## config.mk

```make
export PLATFORM = asap7
export DESIGN_NAME = alu_seq_mc
export DESIGN_NICKNAME = d
export VERILOG_FILES = /design/src/rtl/alu_seq_pkg.sv /design/src/rtl/alu_seq_mc_mul.sv /design/src/rtl/alu_seq_mc.sv
export SDC_FILE = /design/constraint.sdc
export NUM_CORES = 1
export LEC_CHECK = 0
export ABC_AREA = 0
export BUFFER_PORTS_ARGS = -buffer_cell BUFx2_ASAP7_75t_R
export CAP_MARGIN = 15
export CORE_MARGIN = 0.5
export CORE_UTILIZATION = 45
export CORNER = BC
export DETAILED_ROUTE_END_ITERATION = 8
export PLACE_DENSITY = 0.71
export SLEW_MARGIN = 10
export SYNTH_ARGS = -nofsm -noshare
export SYNTH_HDL_FRONTEND = slang
export SYNTH_SLANG_ARGS = --single-unit
```

## constraint.sdc

```tcl
# times in ps, capacitances in fF
create_clock -name clk -period 639 [get_ports clk]
set_input_delay 95.85 -clock clk [delete_from_list [all_inputs] [get_ports clk]]
set_output_delay 95.85 -clock clk [all_outputs]
set_load 1 [all_outputs]
```

## src/rtl/alu_seq_pkg.sv

```systemverilog
// -----------------------------------------------------------------------------
// alu_seq_pkg
// Shared definitions for the registered sequential ALU (alu_seq_mc):
//   - 4-bit opcode encodings (codes 13-15 are illegal)
//   - FSM state encoding (IDLE / BUSY / DONE)
//   - flag bundle held in the output register alongside the result
// -----------------------------------------------------------------------------
package alu_seq_pkg;

   localparam logic [3:0] OP_SGE   = 4'd0;
   localparam logic [3:0] OP_PASSB = 4'd1;
   localparam logic [3:0] OP_MUL   = 4'd2;
   localparam logic [3:0] OP_SGT   = 4'd3;
   localparam logic [3:0] OP_XNOR  = 4'd4;
   localparam logic [3:0] OP_SLL   = 4'd5;
   localparam logic [3:0] OP_SLTU  = 4'd6;
   localparam logic [3:0] OP_OR    = 4'd7;
   localparam logic [3:0] OP_ADD   = 4'd8;
   localparam logic [3:0] OP_SUB   = 4'd9;
   localparam logic [3:0] OP_AND   = 4'd10;
   localparam logic [3:0] OP_SRL   = 4'd11;
   localparam logic [3:0] OP_SRA   = 4'd12;

   localparam logic [1:0] ST_IDLE = 2'd0;
   localparam logic [1:0] ST_BUSY = 2'd1;
   localparam logic [1:0] ST_DONE = 2'd2;

   typedef struct packed {
      logic carry;
      logic zero;
      logic ovf;
      logic sign;
      logic err;
   } flags_t;

endpackage

```

## src/rtl/alu_seq_mc_mul.sv

```systemverilog
// -----------------------------------------------------------------------------
// alu_mul_iter
// Iterative unsigned shift-add multiplier, one partial-product step per cycle.
// Ports:
//   clk_i    clock, rising edge
//   rst_ni   asynchronous active-low reset
//   start_i  latch operands and begin (one-cycle pulse)
//   a_i/b_i  operands, sampled only while start_i is high
//   done_o   one-cycle pulse, high in the cycle after the final step
//   prod_o   full 2*WIDTH product, valid while done_o is high
// The multiplier runs WIDTH steps; done_o rises WIDTH edges after start.
// -----------------------------------------------------------------------------
module alu_mul_iter #(
   parameter int WIDTH = 16
) (
   input  logic               clk_i,
   input  logic               rst_ni,
   input  logic               start_i,
   input  logic [WIDTH-1:0]   a_i,
   input  logic [WIDTH-1:0]   b_i,
   output logic               done_o,
   output logic [2*WIDTH-1:0] prod_o
);

   localparam int CW = $clog2(WIDTH);

   logic [2*WIDTH-1:0] acc_q, acc_d;
   logic [2*WIDTH-1:0] mcand_q, mcand_d;
   logic [WIDTH-1:0]   mplier_q, mplier_d;
   logic [CW-1:0]      cnt_q, cnt_d;
   logic               busy_q, busy_d;
   logic               done_q, done_d;

   always_comb begin
      acc_d    = acc_q;
      mcand_d  = mcand_q;
      mplier_d = mplier_q;
      cnt_d    = cnt_q;
      busy_d   = busy_q;
      done_d   = 1'b0;
      if (start_i) begin
         acc_d    = '0;
         mcand_d  = {{WIDTH{1'b0}}, a_i};
         mplier_d = b_i;
         cnt_d    = '0;
         busy_d   = 1'b1;
      end else if (busy_q) begin
         // Multiplicand walks left while the multiplier walks right, so the
         // bit under test is always mplier_q[0].
         if (mplier_q[0]) acc_d = acc_q + mcand_q;
         mcand_d  = mcand_q << 1;
         mplier_d = mplier_q >> 1;
         cnt_d    = cnt_q + 1'b1;
         if (cnt_q == CW'(WIDTH - 1)) begin
            busy_d = 1'b0;
            done_d = 1'b1;
         end
      end
   end

   always_ff @(posedge clk_i or negedge rst_ni) begin
      if (!rst_ni) begin
         acc_q    <= '0;
         mcand_q  <= '0;
         mplier_q <= '0;
         cnt_q    <= '0;
         busy_q   <= 1'b0;
         done_q   <= 1'b0;
      end else begin
         acc_q    <= acc_d;
         mcand_q  <= mcand_d;
         mplier_q <= mplier_d;
         cnt_q    <= cnt_d;
         busy_q   <= busy_d;
         done_q   <= done_d;
      end
   end

   assign done_o = done_q;
   assign prod_o = acc_q;

endmodule

```

## src/rtl/alu_seq_mc.sv

```systemverilog
// -----------------------------------------------------------------------------
// alu_seq_mc
// Registered ALU with valid/ready handshakes on both sides.
// Ports:
//   clk, rst_n            clock (rising edge), async active-low reset
//   in_valid / in_ready   operation handshake; opcode/input1/input2/shiftValue
//                         are sampled only on the accept edge
//   out_valid / out_ready result handshake; result and flags held while
//                         out_valid=1 and out_ready=0
//   result, carryFlag, zeroFlag, overFlowFlag, signFlag, op_err
//                         registered result bundle
//   dbg_state_o           current FSM state (IDLE/BUSY/DONE encoding)
// Handshake: a transfer happens on a rising edge where valid and ready are
// both high; valid never depends on ready, ready is combinational from state
// and out_ready only.
// -----------------------------------------------------------------------------
module alu_seq_mc
   import alu_seq_pkg::*;
#(
   parameter  int WIDTH    = 16,
   parameter  int MUL_ITER = 1,
   localparam int SHW      = $clog2(WIDTH)
) (
   input  logic             clk,
   input  logic             rst_n,
   input  logic             in_valid,
   output logic             in_ready,
   input  logic [3:0]       opcode,
   input  logic [WIDTH-1:0] input1,
   input  logic [WIDTH-1:0] input2,
   input  logic [SHW-1:0]   shiftValue,
   output logic             out_valid,
   input  logic             out_ready,
   output logic [WIDTH-1:0] result,
   output logic             carryFlag,
   output logic             zeroFlag,
   output logic             overFlowFlag,
   output logic             signFlag,
   output logic             op_err,
   output logic [1:0]       dbg_state_o
);

   localparam bit ITER = (MUL_ITER != 0);

   logic [1:0]         state_q, state_d;
   logic [WIDTH-1:0]   result_q, result_d;
   flags_t             flags_q, flags_d;
   logic               accept, mul_start, mul_done;
   logic [2*WIDTH-1:0] iter_prod, prod_1c;
   logic [WIDTH-1:0]   alu_res, mul_res;
   flags_t             alu_flg, mul_flg;
   logic [WIDTH:0]     sll_w, srl_w, add_w, sub_w;
   logic signed [WIDTH:0] sra_w;
   logic               sh_big;

   // rst_n is folded in so in_ready is low for the whole reset assertion.
   assign in_ready = rst_n & ((state_q == ST_IDLE) | ((state_q == ST_DONE) & out_ready));
   assign accept   = in_valid & in_ready;

   // Constant-folds away when the iterative multiplier is used.
   assign prod_1c = ITER ? '0 : ({{WIDTH{1'b0}}, input1} * {{WIDTH{1'b0}}, input2});

   always_comb begin
      alu_res = '0;
      alu_flg = '0;
      // Shifts are widened by one bit so the last bit shifted out lands in
      // the extra position; a zero shift leaves that position 0.
      sll_w  = {1'b0, input1} << shiftValue;
      srl_w  = {input1, 1'b0} >> shiftValue;
      sra_w  = $signed({input1, 1'b0}) >>> shiftValue;
      add_w  = {1'b0, input1} + {1'b0, input2};
      sub_w  = {1'b0, input1} - {1'b0, input2};   // top bit is the borrow
      sh_big = (int'(shiftValue) >= WIDTH);       // only reachable for non-power-of-2 WIDTH
      case (opcode)
         OP_SGE:   alu_res = {{(WIDTH-1){1'b0}}, ($signed(input1) >= $signed(input2))};
         OP_PASSB: alu_res = input2;
         OP_MUL: begin
            alu_res       = prod_1c[WIDTH-1:0];
            alu_flg.carry = |prod_1c[2*WIDTH-1:WIDTH];
         end
         OP_SGT:   alu_res = {{(WIDTH-1){1'b0}}, ($signed(input1) > $signed(input2))};
         OP_XNOR:  alu_res = ~(input1 ^ input2);
         OP_SLL: begin
            alu_res       = sh_big ? '0 : sll_w[WIDTH-1:0];
            alu_flg.carry = sh_big ? 1'b0 : sll_w[WIDTH];
         end
         OP_SLTU:  alu_res = {{(WIDTH-1){1'b0}}, (input1 < input2)};
         OP_OR:    alu_res = input1 | input2;
         OP_ADD: begin
            alu_res       = add_w[WIDTH-1:0];
            alu_flg.carry = add_w[WIDTH];
            alu_flg.ovf   = (input1[WIDTH-1] == input2[WIDTH-1]) &&
                            (add_w[WIDTH-1] != input1[WIDTH-1]);
         end
         OP_SUB: begin
            alu_res       = sub_w[WIDTH-1:0];
            alu_flg.carry = sub_w[WIDTH];
            alu_flg.ovf   = (input1[WIDTH-1] != input2[WIDTH-1]) &&
                            (sub_w[WIDTH-1] != input1[WIDTH-1]);
         end
         OP_AND:   alu_res = input1 & input2;
         OP_SRL: begin
            alu_res       = sh_big ? '0 : srl_w[WIDTH:1];
            alu_flg.carry = sh_big ? 1'b0 : srl_w[0];
         end
         OP_SRA: begin
            alu_res       = sh_big ? {WIDTH{input1[WIDTH-1]}} : sra_w[WIDTH:1];
            alu_flg.carry = sh_big ? 1'b0 : sra_w[0];
         end
         default:  alu_flg.err = 1'b1;
      endcase
      alu_flg.zero = (alu_res == '0);
      alu_flg.sign = alu_res[WIDTH-1];
   end

   // Result bundle for a completed iterative multiply.
   always_comb begin
      mul_res       = iter_prod[WIDTH-1:0];
      mul_flg       = '0;
      mul_flg.carry = |iter_prod[2*WIDTH-1:WIDTH];
      mul_flg.zero  = (mul_res == '0);
      mul_flg.sign  = mul_res[WIDTH-1];
   end

   always_comb begin
      state_d   = state_q;
      result_d  = result_q;
      flags_d   = flags_q;
      mul_start = 1'b0;
      case (state_q)
         ST_IDLE: ;
         ST_BUSY: begin
            if (mul_done) begin
               state_d  = ST_DONE;
               result_d = mul_res;
               flags_d  = mul_flg;
            end
         end
         ST_DONE: if (out_ready) state_d = ST_IDLE;
         default: state_d = ST_IDLE;
      endcase
      // accept is only possible in IDLE or in DONE while the result leaves,
      // so it overrides the per-state choice above.
      if (accept) begin
         if ((opcode == OP_MUL) && ITER) begin
            state_d   = ST_BUSY;
            mul_start = 1'b1;
         end else begin
            state_d  = ST_DONE;
            result_d = alu_res;
            flags_d  = alu_flg;
         end
      end
   end

   always_ff @(posedge clk or negedge rst_n) begin
      if (!rst_n) begin
         state_q  <= ST_IDLE;
         result_q <= '0;
         flags_q  <= '0;
      end else begin
         state_q  <= state_d;
         result_q <= result_d;
         flags_q  <= flags_d;
      end
   end

   generate
      if (ITER) begin : g_mul_iter
         alu_mul_iter #(.WIDTH(WIDTH)) u_mul (
            .clk_i   (clk),
            .rst_ni  (rst_n),
            .start_i (mul_start),
            .a_i     (input1),
            .b_i     (input2),
            .done_o  (mul_done),
            .prod_o  (iter_prod)
         );
      end else begin : g_mul_1c
         assign mul_done  = 1'b0;
         assign iter_prod = '0;
      end
   endgenerate

   assign out_valid    = (state_q == ST_DONE);
   assign result       = result_q;
   assign carryFlag    = flags_q.carry;
   assign zeroFlag     = flags_q.zero;
   assign overFlowFlag = flags_q.ovf;
   assign signFlag     = flags_q.sign;
   assign op_err       = flags_q.err;
   assign dbg_state_o  = state_q;

endmodule

```

## asap7_excerpts/config.mk

```make
# From asap7/config.mk (excerpt)
# The design's config.mk overrides what is set with ?=.
export DONT_USE_CELLS          = *x1p*_ASAP7* *xp*_ASAP7*
export DONT_USE_CELLS          += SDF* ICG*
export IO_PLACER_H             ?= M4
export IO_PLACER_V             ?= M5
export MIN_ROUTING_LAYER       ?= M2
export MIN_CLK_ROUTING_LAYER   ?= M4
export MAX_ROUTING_LAYER       ?= M7
```

## asap7_excerpts/tech.lef

```lef
# From asap7/lef/asap7_tech_1x_201209.lef (excerpt)
LAYER M2
  TYPE ROUTING ;
  DIRECTION HORIZONTAL ;
  WIDTH 0.018 ;
  PITCH 0.045 0.036 ;
END M2
LAYER M3
  TYPE ROUTING ;
  DIRECTION VERTICAL ;
  PITCH 0.036 ;
  WIDTH 0.018 ;
END M3
LAYER M4
  TYPE ROUTING ;
  DIRECTION HORIZONTAL ;
  PITCH 0.048 ;
  WIDTH 0.024 ;
END M4
LAYER M5
  TYPE ROUTING ;
  DIRECTION VERTICAL ;
  PITCH 0.048 ;
  WIDTH 0.024 ;
END M5
LAYER M6
  TYPE ROUTING ;
  DIRECTION HORIZONTAL ;
  PITCH 0.064 ;
  WIDTH 0.032 ;
END M6
LAYER M7
  TYPE ROUTING ;
  DIRECTION VERTICAL ;
  PITCH 0.064 ;
  WIDTH 0.032 ;
  TYPE ROUTING ;
  DIRECTION VERTICAL ;
END M7
# From asap7/lef/asap7sc7p5t_28_R_1x_220121a.lef (excerpt)
SITE asap7sc7p5t
  CLASS CORE ;
  SIZE 0.054 BY 0.270 ;
END asap7sc7p5t
```

## asap7_excerpts/setRC.tcl

```tcl
# From asap7/setRC.tcl (excerpt)
# kohm/um and fF/um, for estimates until the routed wires are extracted.
set_layer_rc -layer M2 -resistance 4.62311E-02 -capacitance 1.84542E-01
set_layer_rc -layer M3 -resistance 3.63251E-02 -capacitance 1.53955E-01
set_layer_rc -layer M4 -resistance 2.03083E-02 -capacitance 1.89434E-01
set_layer_rc -layer M5 -resistance 1.93005E-02 -capacitance 1.71593E-01
set_layer_rc -layer M6 -resistance 1.18619E-02 -capacitance 1.76146E-01
set_layer_rc -layer M7 -resistance 1.25311E-02 -capacitance 1.47030E-01
set_wire_rc -signal -resistance 3.23151E-02 -capacitance 1.73323E-01
set_wire_rc -clock -resistance 5.13971E-02 -capacitance 1.44549E-01
```

## asap7_excerpts/cells.lib

```liberty
/* Parts of the Liberty data used for synthesis and timing (excerpt, values as in the source).
   Cells: for some kinds of gate, the type with the most total area after synthesis. It also covers
   part of the worst setup path after layout. Delay tables are given for some arcs of that path, cut
   to the rows and columns near its slews and loads. Of an arc's conditions, only those that set its
   delay on the path are kept. All files have the units and conditions of the first. Everything else
   is left out. */
/* asap7/lib/NLDM/asap7sc7p5t_AO_RVT_FF_nldm_211120.lib.gz */
library (asap7sc7p5t_AO_RVT_FF_nldm_211120) {
  delay_model : table_lookup;
  capacitive_load_unit (1,ff);
  leakage_power_unit : "1pW";
  time_unit : "1ps";
  voltage_unit : "1V";
  nom_temperature : 0;
  nom_voltage : 0.77;
  operating_conditions (PVT_0P77V_0C) {
    process : 1;
    temperature : 0;
    voltage : 0.77;
  }
  lu_table_template (delay_template_7x7_x1) {
    variable_1 : input_net_transition;
    variable_2 : total_output_net_capacitance;
  }
  cell (AO21x1_ASAP7_75t_R) {
    area : 0.08748;
    leakage_power () {
      value : 82.0151;
    }
    pin (Y) {
      direction : output;
      function : "(A1 * A2) + (B)";
    }
    pin (A1) {
      direction : input;
      capacitance : 0.620008;
    }
    pin (A2) {
      direction : input;
      capacitance : 0.634173;
    }
    pin (B) {
      direction : input;
      capacitance : 0.634463;
    }
  }
  cell (AO32x1_ASAP7_75t_R) {
    area : 0.11664;
    pin (Y) {
      direction : output;
      function : "(A1 * A2 * A3) + (B1 * B2)";
      timing () {
        related_pin : "A3";
        timing_sense : positive_unate;
        timing_type : combinational;
        when : "(A1 * A2 * B1 * !B2)";
        cell_fall (delay_template_7x7_x1) {
          index_1 ("10, 20, 40");
          index_2 ("2.88, 5.76, 11.52");
          values ( \
            "29.5861, 36.8245, 50.4345", \
            "31.988, 39.2396, 52.8307", \
            "36.2529, 43.5279, 57.1283" \
          );
        }
      }
    }
    pin (A1) {
      direction : input;
      capacitance : 0.555933;
    }
    pin (A2) {
      direction : input;
      capacitance : 0.469737;
    }
    pin (A3) {
      direction : input;
      capacitance : 0.517448;
    }
    pin (B1) {
      direction : input;
      capacitance : 0.485909;
    }
    pin (B2) {
      direction : input;
      capacitance : 0.443089;
    }
  }
}
/* asap7/lib/NLDM/asap7sc7p5t_INVBUF_RVT_FF_nldm_220122.lib.gz */
library (asap7sc7p5t_INVBUF_RVT_FF_nldm_211120) {
  lu_table_template (delay_template_7x7_x1) {
    variable_1 : input_net_transition;
    variable_2 : total_output_net_capacitance;
  }
  cell (BUFx2_ASAP7_75t_R) {
    area : 0.0729;
    leakage_power () {
      value : 86.9786;
    }
    pin (Y) {
      direction : output;
      function : "A";
      timing () {
        related_pin : "A";
        timing_sense : positive_unate;
        timing_type : combinational;
        cell_rise (delay_template_7x7_x1) {
          index_1 ("5, 10");
          index_2 ("5.76, 11.52, 23.04, 46.08");
          values ( \
            "19.2469, 27.0069, 42.2618, 72.6543", \
            "20.7855, 28.5441, 43.7948, 74.1835" \
          );
        }
      }
    }
    pin (A) {
      direction : input;
      capacitance : 0.577042;
    }
  }
}
/* asap7/lib/NLDM/asap7sc7p5t_OA_RVT_FF_nldm_211120.lib.gz */
library (asap7sc7p5t_OA_RVT_FF_nldm_211120) {
  cell (OA211x2_ASAP7_75t_R) {
    area : 0.11664;
    leakage_power () {
      value : 109.87;
    }
    pin (Y) {
      direction : output;
      function : "(A1 * B * C) + (A2 * B * C)";
    }
    pin (A1) {
      direction : input;
      capacitance : 0.541166;
    }
    pin (A2) {
      direction : input;
      capacitance : 0.570419;
    }
    pin (B) {
      direction : input;
      capacitance : 0.437017;
    }
    pin (C) {
      direction : input;
      capacitance : 0.447261;
    }
  }
}
/* asap7/lib/NLDM/asap7sc7p5t_SIMPLE_RVT_FF_nldm_211120.lib.gz */
library (asap7sc7p5t_SIMPLE_RVT_FF_nldm_250407) {
  lu_table_template (delay_template_7x7) {
    variable_1 : input_net_transition;
    variable_2 : total_output_net_capacitance;
  }
  cell (AND3x1_ASAP7_75t_R) {
    area : 0.08748;
    pin (Y) {
      direction : output;
      function : "(A * B * C)";
      timing () {
        related_pin : "B";
        timing_sense : positive_unate;
        timing_type : combinational;
        cell_rise (delay_template_7x7) {
          index_1 ("5, 10");
          index_2 ("1.44, 2.88, 5.76");
          values ( \
            "19.377, 23.8259, 31.8249", \
            "20.3156, 24.7689, 32.771" \
          );
        }
      }
    }
    pin (A) {
      direction : input;
      capacitance : 0.653322;
    }
    pin (B) {
      direction : input;
      capacitance : 0.612447;
    }
    pin (C) {
      direction : input;
      capacitance : 0.645417;
    }
  }
  cell (FAx1_ASAP7_75t_R) {
    area : 0.20412;
    pin (CON) {
      direction : output;
      function : "(!A * !B) + (!A * !CI) + (!B * !CI)";
    }
    pin (SN) {
      direction : output;
      function : "(A * B * !CI) + (A * !B * CI) + (!A * B * CI) + (!A * !B * !CI)";
      timing () {
        related_pin : "CI";
        timing_sense : non_unate;
        timing_type : combinational;
        cell_rise (delay_template_7x7) {
          index_1 ("20, 40, 80");
          index_2 ("0.72, 1.44");
          values ( \
            "29.3073, 38.3929", \
            "33.3729, 43.3917", \
            "39.1157, 50.5266" \
          );
        }
      }
    }
    pin (A) {
      direction : input;
      capacitance : 2.04328;
    }
    pin (B) {
      direction : input;
      capacitance : 2.24198;
    }
    pin (CI) {
      direction : input;
      capacitance : 1.65129;
    }
  }
  cell (NAND2x1_ASAP7_75t_R) {
    area : 0.08748;
    cell_leakage_power : 73.0228;
    leakage_power () {
      value : 73.0228;
    }
    pin (Y) {
      direction : output;
      function : "(!A) + (!B)";
    }
    pin (A) {
      direction : input;
      capacitance : 1.07898;
    }
    pin (B) {
      direction : input;
      capacitance : 1.08055;
    }
  }
}
/* asap7/lib/NLDM/asap7sc7p5t_SEQ_RVT_FF_nldm_220123.lib */
library (asap7sc7p5t_SEQ_RVT_FF_nldm_220123) {
  cell (DFFASRHQNx1_ASAP7_75t_R) {
    area : 0.37908;
    leakage_power () {
      value : 190.671;
    }
    pin (QN) {
      direction : output;
      function : "IQN";
    }
    pin (CLK) {
      direction : input;
      capacitance : 0.503152;
    }
    pin (D) {
      direction : input;
      capacitance : 0.623429;
    }
    pin (RESETN) {
      direction : input;
      capacitance : 0.802909;
    }
    pin (SETN) {
      direction : input;
      capacitance : 1.16446;
    }
    ff (IQN,IQNN) {
      clear : "!SETN";
      clocked_on : "CLK";
      next_state : "!D";
      preset : "!RESETN";
    }
  }
}
```

Use of the excerpt's cells after synthesis
{ "synth_cell_usage": {"columns": ["lib_cell", "count", "area_um2"], "rows": [
  ["DFFASRHQNx1", 108, 40.941],
  ["OA211x2", 123, 14.347],
  ["NAND2x1", 133, 11.635],
  ["AO21x1", 127, 11.110],
  ["BUFx2", 126, 9.185],
  ["AND3x1", 65, 5.686],
  ["AO32x1", 14, 1.633],
  ["FAx1", 5, 1.021],
  ["types not in the excerpt (45)", 867, 92.525],
  ["total", 1568, 188.082]
]} }

Worst setup path after layout, arc by arc
Loads are pin plus wire capacitance. Wire resistance can move a delay away from a plain table lookup.
{ "layout_launch": {"path_kind": "input to register", "input_arrival_ps": 95.8} }
{ "layout_path_arcs": {"columns": ["lib_cell", "pins", "edge_in_out", "input_wire_delay_ps", "input_slew_ps", "load_cap_fF", "cell_delay_ps"], "rows": [
  ["BUFx2", "A -> Y", "rise -> rise", 0.0, 0.1, 14.74, 26.7],
  ["XNOR2x2", "A -> Y", "rise -> fall", 5.8, 53.4, 3.85, 36.8],
  ["AND2x2", "B -> Y", "fall -> fall", 0.2, 15.7, 2.05, 18.3],
  ["AO32x1", "A1 -> Y", "fall -> fall", 0.1, 8.9, 1.00, 20.8],
  ["AO21x1", "A2 -> Y", "fall -> fall", 0.1, 10.0, 1.10, 16.0],
  ["AO31x2", "B -> Y", "fall -> fall", 0.1, 9.0, 3.09, 18.0],
  ["AO32x1", "A3 -> Y", "fall -> fall", 0.8, 11.7, 5.26, 35.7],
  ["FAx1", "CI -> SN", "fall -> rise", 0.4, 31.5, 0.88, 33.7],
  ["OA21x2", "A1 -> Y", "rise -> rise", 0.1, 31.5, 0.75, 21.2],
  ["AND4x1", "B -> Y", "rise -> rise", 0.1, 8.7, 0.94, 21.9],
  ["OA211x2", "C -> Y", "rise -> rise", 0.1, 11.6, 0.81, 19.9],
  ["AND3x1", "B -> Y", "rise -> rise", 0.1, 8.4, 2.06, 21.9],
  ["AND4x1", "C -> Y", "rise -> rise", 0.1, 17.4, 0.69, 22.9],
  ["AND4x1", "D -> Y", "rise -> rise", 0.1, 10.2, 1.30, 24.4],
  ["AO31x2", "A2 -> Y", "rise -> rise", 0.1, 14.0, 0.75, 16.3]
]} }
{ "layout_path_end": {"t_arrival_ps": 458.5, "required_time_ps": 680.7, "setup_slack_ps": 222.2} }

==> impl_metrics.json <==
{
  "tightest_slew_ps": 263,
  "setup_viol": 0,
  "grt_pass1_vias": 13300,
  "ys_top_cells_by_area": "DFFASRHQNx1, OA211x2, NAND2x1, AO21x1, BUFx2",
  "worstSetupStartpointType": "input port",
  "gp_congestion": 0.679,
  "ctsHtreeMaxLevel": 3,
  "cp.required_ps": 681,
  "wl_m4_um": 657,
  "start_util_pct": 45.6,
  "maxSlewHeadroom_pct": 17.8,
  "grt_use_total_pct": 12.6,
  "numClockSinks": 108,
  "min_from": "g_mul_iter.u_mul.prod_o[26]",
  "multi_input_area_sq_um": 129,
  "synthToLayoutAreaGrowth_pct": 2.73,
  "synth.distinct_cells": 53,
  "wire_per_inst_um": 2.77,
  "worstSetupStartpoint": "input1[7]",
  "nFillCells": 2146,
  "ff2ff_setup_slack_ps": 264,
  "fin_util_pct": 46.9,
  "min_to": "g_mul_iter.u_mul.prod_o[26]",
  "synth_common_cells": "NAND2x1, AO21x1, BUFx2",
  "ant_nets": 0,
  "maxCapViolCount": 0,
  "syn_area_per_cell_sq_um": 0.120,
  "clockBufferDepth": 2,
  "viasPerCell": 8.81,
  "synth_top_area_share_pct": 21.8,
  "cts-hold-fix-buffers": 0,
  "stdcell_area_sq_um": 193,
  "dpl-instance-area_sq_um": 190,
  "drtIter0Drc": 556,
  "clock_latency_ps": 56,
  "synth-seq-cells": 108,
  "port_buffers": 68,
  "worstRegToRegCells": 4,
  "ys_warn_count": 1,
  "drive_gt1_share_pct": 37.0,
  "finalHoldViolations": 0,
  "clock-root-buffer": "BUFx4",
  "synth_top_cell_by_area": "DFFASRHQNx1",
  "ios": 69,
  "syn_area_sq_um": 188,
  "diodes": 0,
  "synthCells": 1568,
  "min_period_ps": 417,
  "path_clk_slew_ps": 28,
  "cts_tree": "done",
  "yosysMostFrequentCell": "NAND2x1",
  "slew_violations": 0,
  "hold_path_class": "flip-flop to flip-flop",
  "grt_pass1_wl_um": 7330,
  "drc": 0,
  "fmax_ghz": 2.40,
  "die_w_um": 21.4,
  "holdPathStages": 1,
  "cp.arrival_ps": 459,
  "dieHeight_um": 21.4,
  "grt_max_degree": 109,
  "layout.area.seq_sq_um": 40.9,
  "rows": 75,
  "vias": 15500,
  "cts_setup_buffers": 0,
  "grt-ovfl-total": 0,
  "path_class": "input port to flip-flop",
  "period_share_pct": 65.2,
  "r2r_end": "g_mul_iter.u_mul.mcand_q[18]",
  "synth_seq_area_share_pct": 21.8,
  "first_pass_iters": 4,
  "cts_resized": 0,
  "wl_m2_um": 1790,
  "wl_um": 4860,
  "whs_ps": 47.9,
  "tns_ps": 0,
  "skew_ps": 5.25,
  "rr_startpoint": "g_mul_iter.u_mul.busy_q",
  "power_density_nw_per_um2": 11500,
  "endpoint_kind": "flip-flop",
  "worstPathMaxFanout": 15,
  "leakage_uw": 0.116,
  "ir_drop_uv": 4600,
  "rsz0062_at_grt": "false",
  "cts_buffers": 9,
  "nNetsFinal": 1653,
  "core_region_area_sq_um": 412,
  "outcome": "finished clean",
  "wl_m3_um": 2330,
  "ys_async_sr_fraction_pct": 100,
  "dp_hpwl_um": 3640,
  "dieArea_sq_um": 460,
  "synth_ff_type": "DFFASRHQNx1"
}
==> sequential cells by signal, indices dropped and copies added, names as in the netlist <==
| name | count |
|---|---|
| result | 15 |
| zeroFlag | 1 |
| signFlag | 1 |
| op_err | 1 |
| g_mul_iter.u_mul.mplier_q | 16 |
| carryFlag | 1 |
| g_mul_iter.u_mul.cnt_q | 4 |
| g_mul_iter.u_mul.busy_q | 1 |
| g_mul_iter.u_mul.mcand_q | 32 |
| g_mul_iter.u_mul.prod_o | 32 |
| g_mul_iter.u_mul.done_o | 1 |
| dbg_state_o | 2 |
| overFlowFlag | 1 |
==> critical path, stage by stage <==
cell,delay [ps]
BUFx2,27
XNOR2x2,37
AND2x2,18
AO32x1,21
AO21x1,16
AO31x2,18
AO32x1,36
FAx1,34
OA21x2,21
AND4x1,22
OA211x2,20
AND3x1,22
AND4x1,23
AND4x1,24
AO31x2,16
==> area by class of cell <==
| type | instances | share of cell area (%) |
|---|---|---|
| Clock buffer | 9 | 0.475 |
| Clock inverter | 7 | 1.03 |
| Inverter | 121 | 2.79 |
| Multi-Input combinational cell | 1181 | 66.9 |
| Sequential cell | 108 | 21.2 |
| Tap cell | 150 | 2.26 |
| Tie cell | 108 | 2.44 |
| Timing Repair Buffer | 75 | 2.91 |
==> cell families (layout without fill, tap and decap cells) <==
group,after synthesis,after routing,share of synthesized area (%)
AO/OA/AOI/OAI,523,523,32.6
XOR/XNOR,83,83,7.13
adder cells (fa/ha/maj),50,50,3.68
buffers and inverters,278,212,9.49
flip-flops,108,108,21.8
other,1,108,0.0233
AND/OR/NAND/NOR,525,525,25.3
==> stage by stage <==
step           std cells  setup WS (ps)  total power [uW]
3_5_place_dp        1743            171              2050
4_1_cts             1759            230              2210
6_report            1759            222              2220
2_1_floorplan       1675            199              1960
5_1_grt             1759            220              2290
3_3_place_gp        1743            176              2040
==> worst max path at each step <==
stage          slack (ps)  endpoint  depth (start not counted)
2_1_floorplan         199  zeroFlag                         16
3_3_place_gp          176  zeroFlag                         15
3_5_place_dp          171  zeroFlag                         15
4_1_cts               230  zeroFlag                         15
5_1_grt               220  zeroFlag                         15
6_report              222  zeroFlag                         15
==> cells in the final DEF, fill, tap and decap left out, types with 6 or more instances in the layout <==
cell and n:
AND2x2 95, AND3x1 65, AND4x1 35, AND5x1 8, AO211x2 7, AO21x1 127
AO221x1 23, AO22x1 9, AO32x1 14, AOI211x1 9, AOI21x1 29, AOI221x1 12
AOI22x1 10, BUFx2 68, BUFx3 6, BUFx4 9, DFFASRHQNx1 108, INVx1 115
MAJx2 45, NAND2x1 133, NOR2x1 42, OA211x2 123, OA21x2 75, OA22x2 12
OAI21x1 50, OAI22x1 10, OR2x2 46, OR3x1 66, OR4x1 21, TIEHIx1 108
XNOR2x1 7, XNOR2x2 39, XOR2x2 37
==> report_power, final <==
group	switching (uW)	internal, uW
Combinational	635	808
Clock	110	48.3
Sequential	205	412
==> routing by layer <==
layer | GRT usage [%] | part of all wire [%] | vias up
M3 | 24.4 | 48 | 1284
M1 | - | - | 5532
M4 | 3.01 | 14 | 101
M5 | 1.86 | 1.8 | 0
M7 | 0 | 0 | -
M6 | 0 | 0 | 0
M2 | 32.0 | 37 | 8576
(Power assumes the default switching activity.)
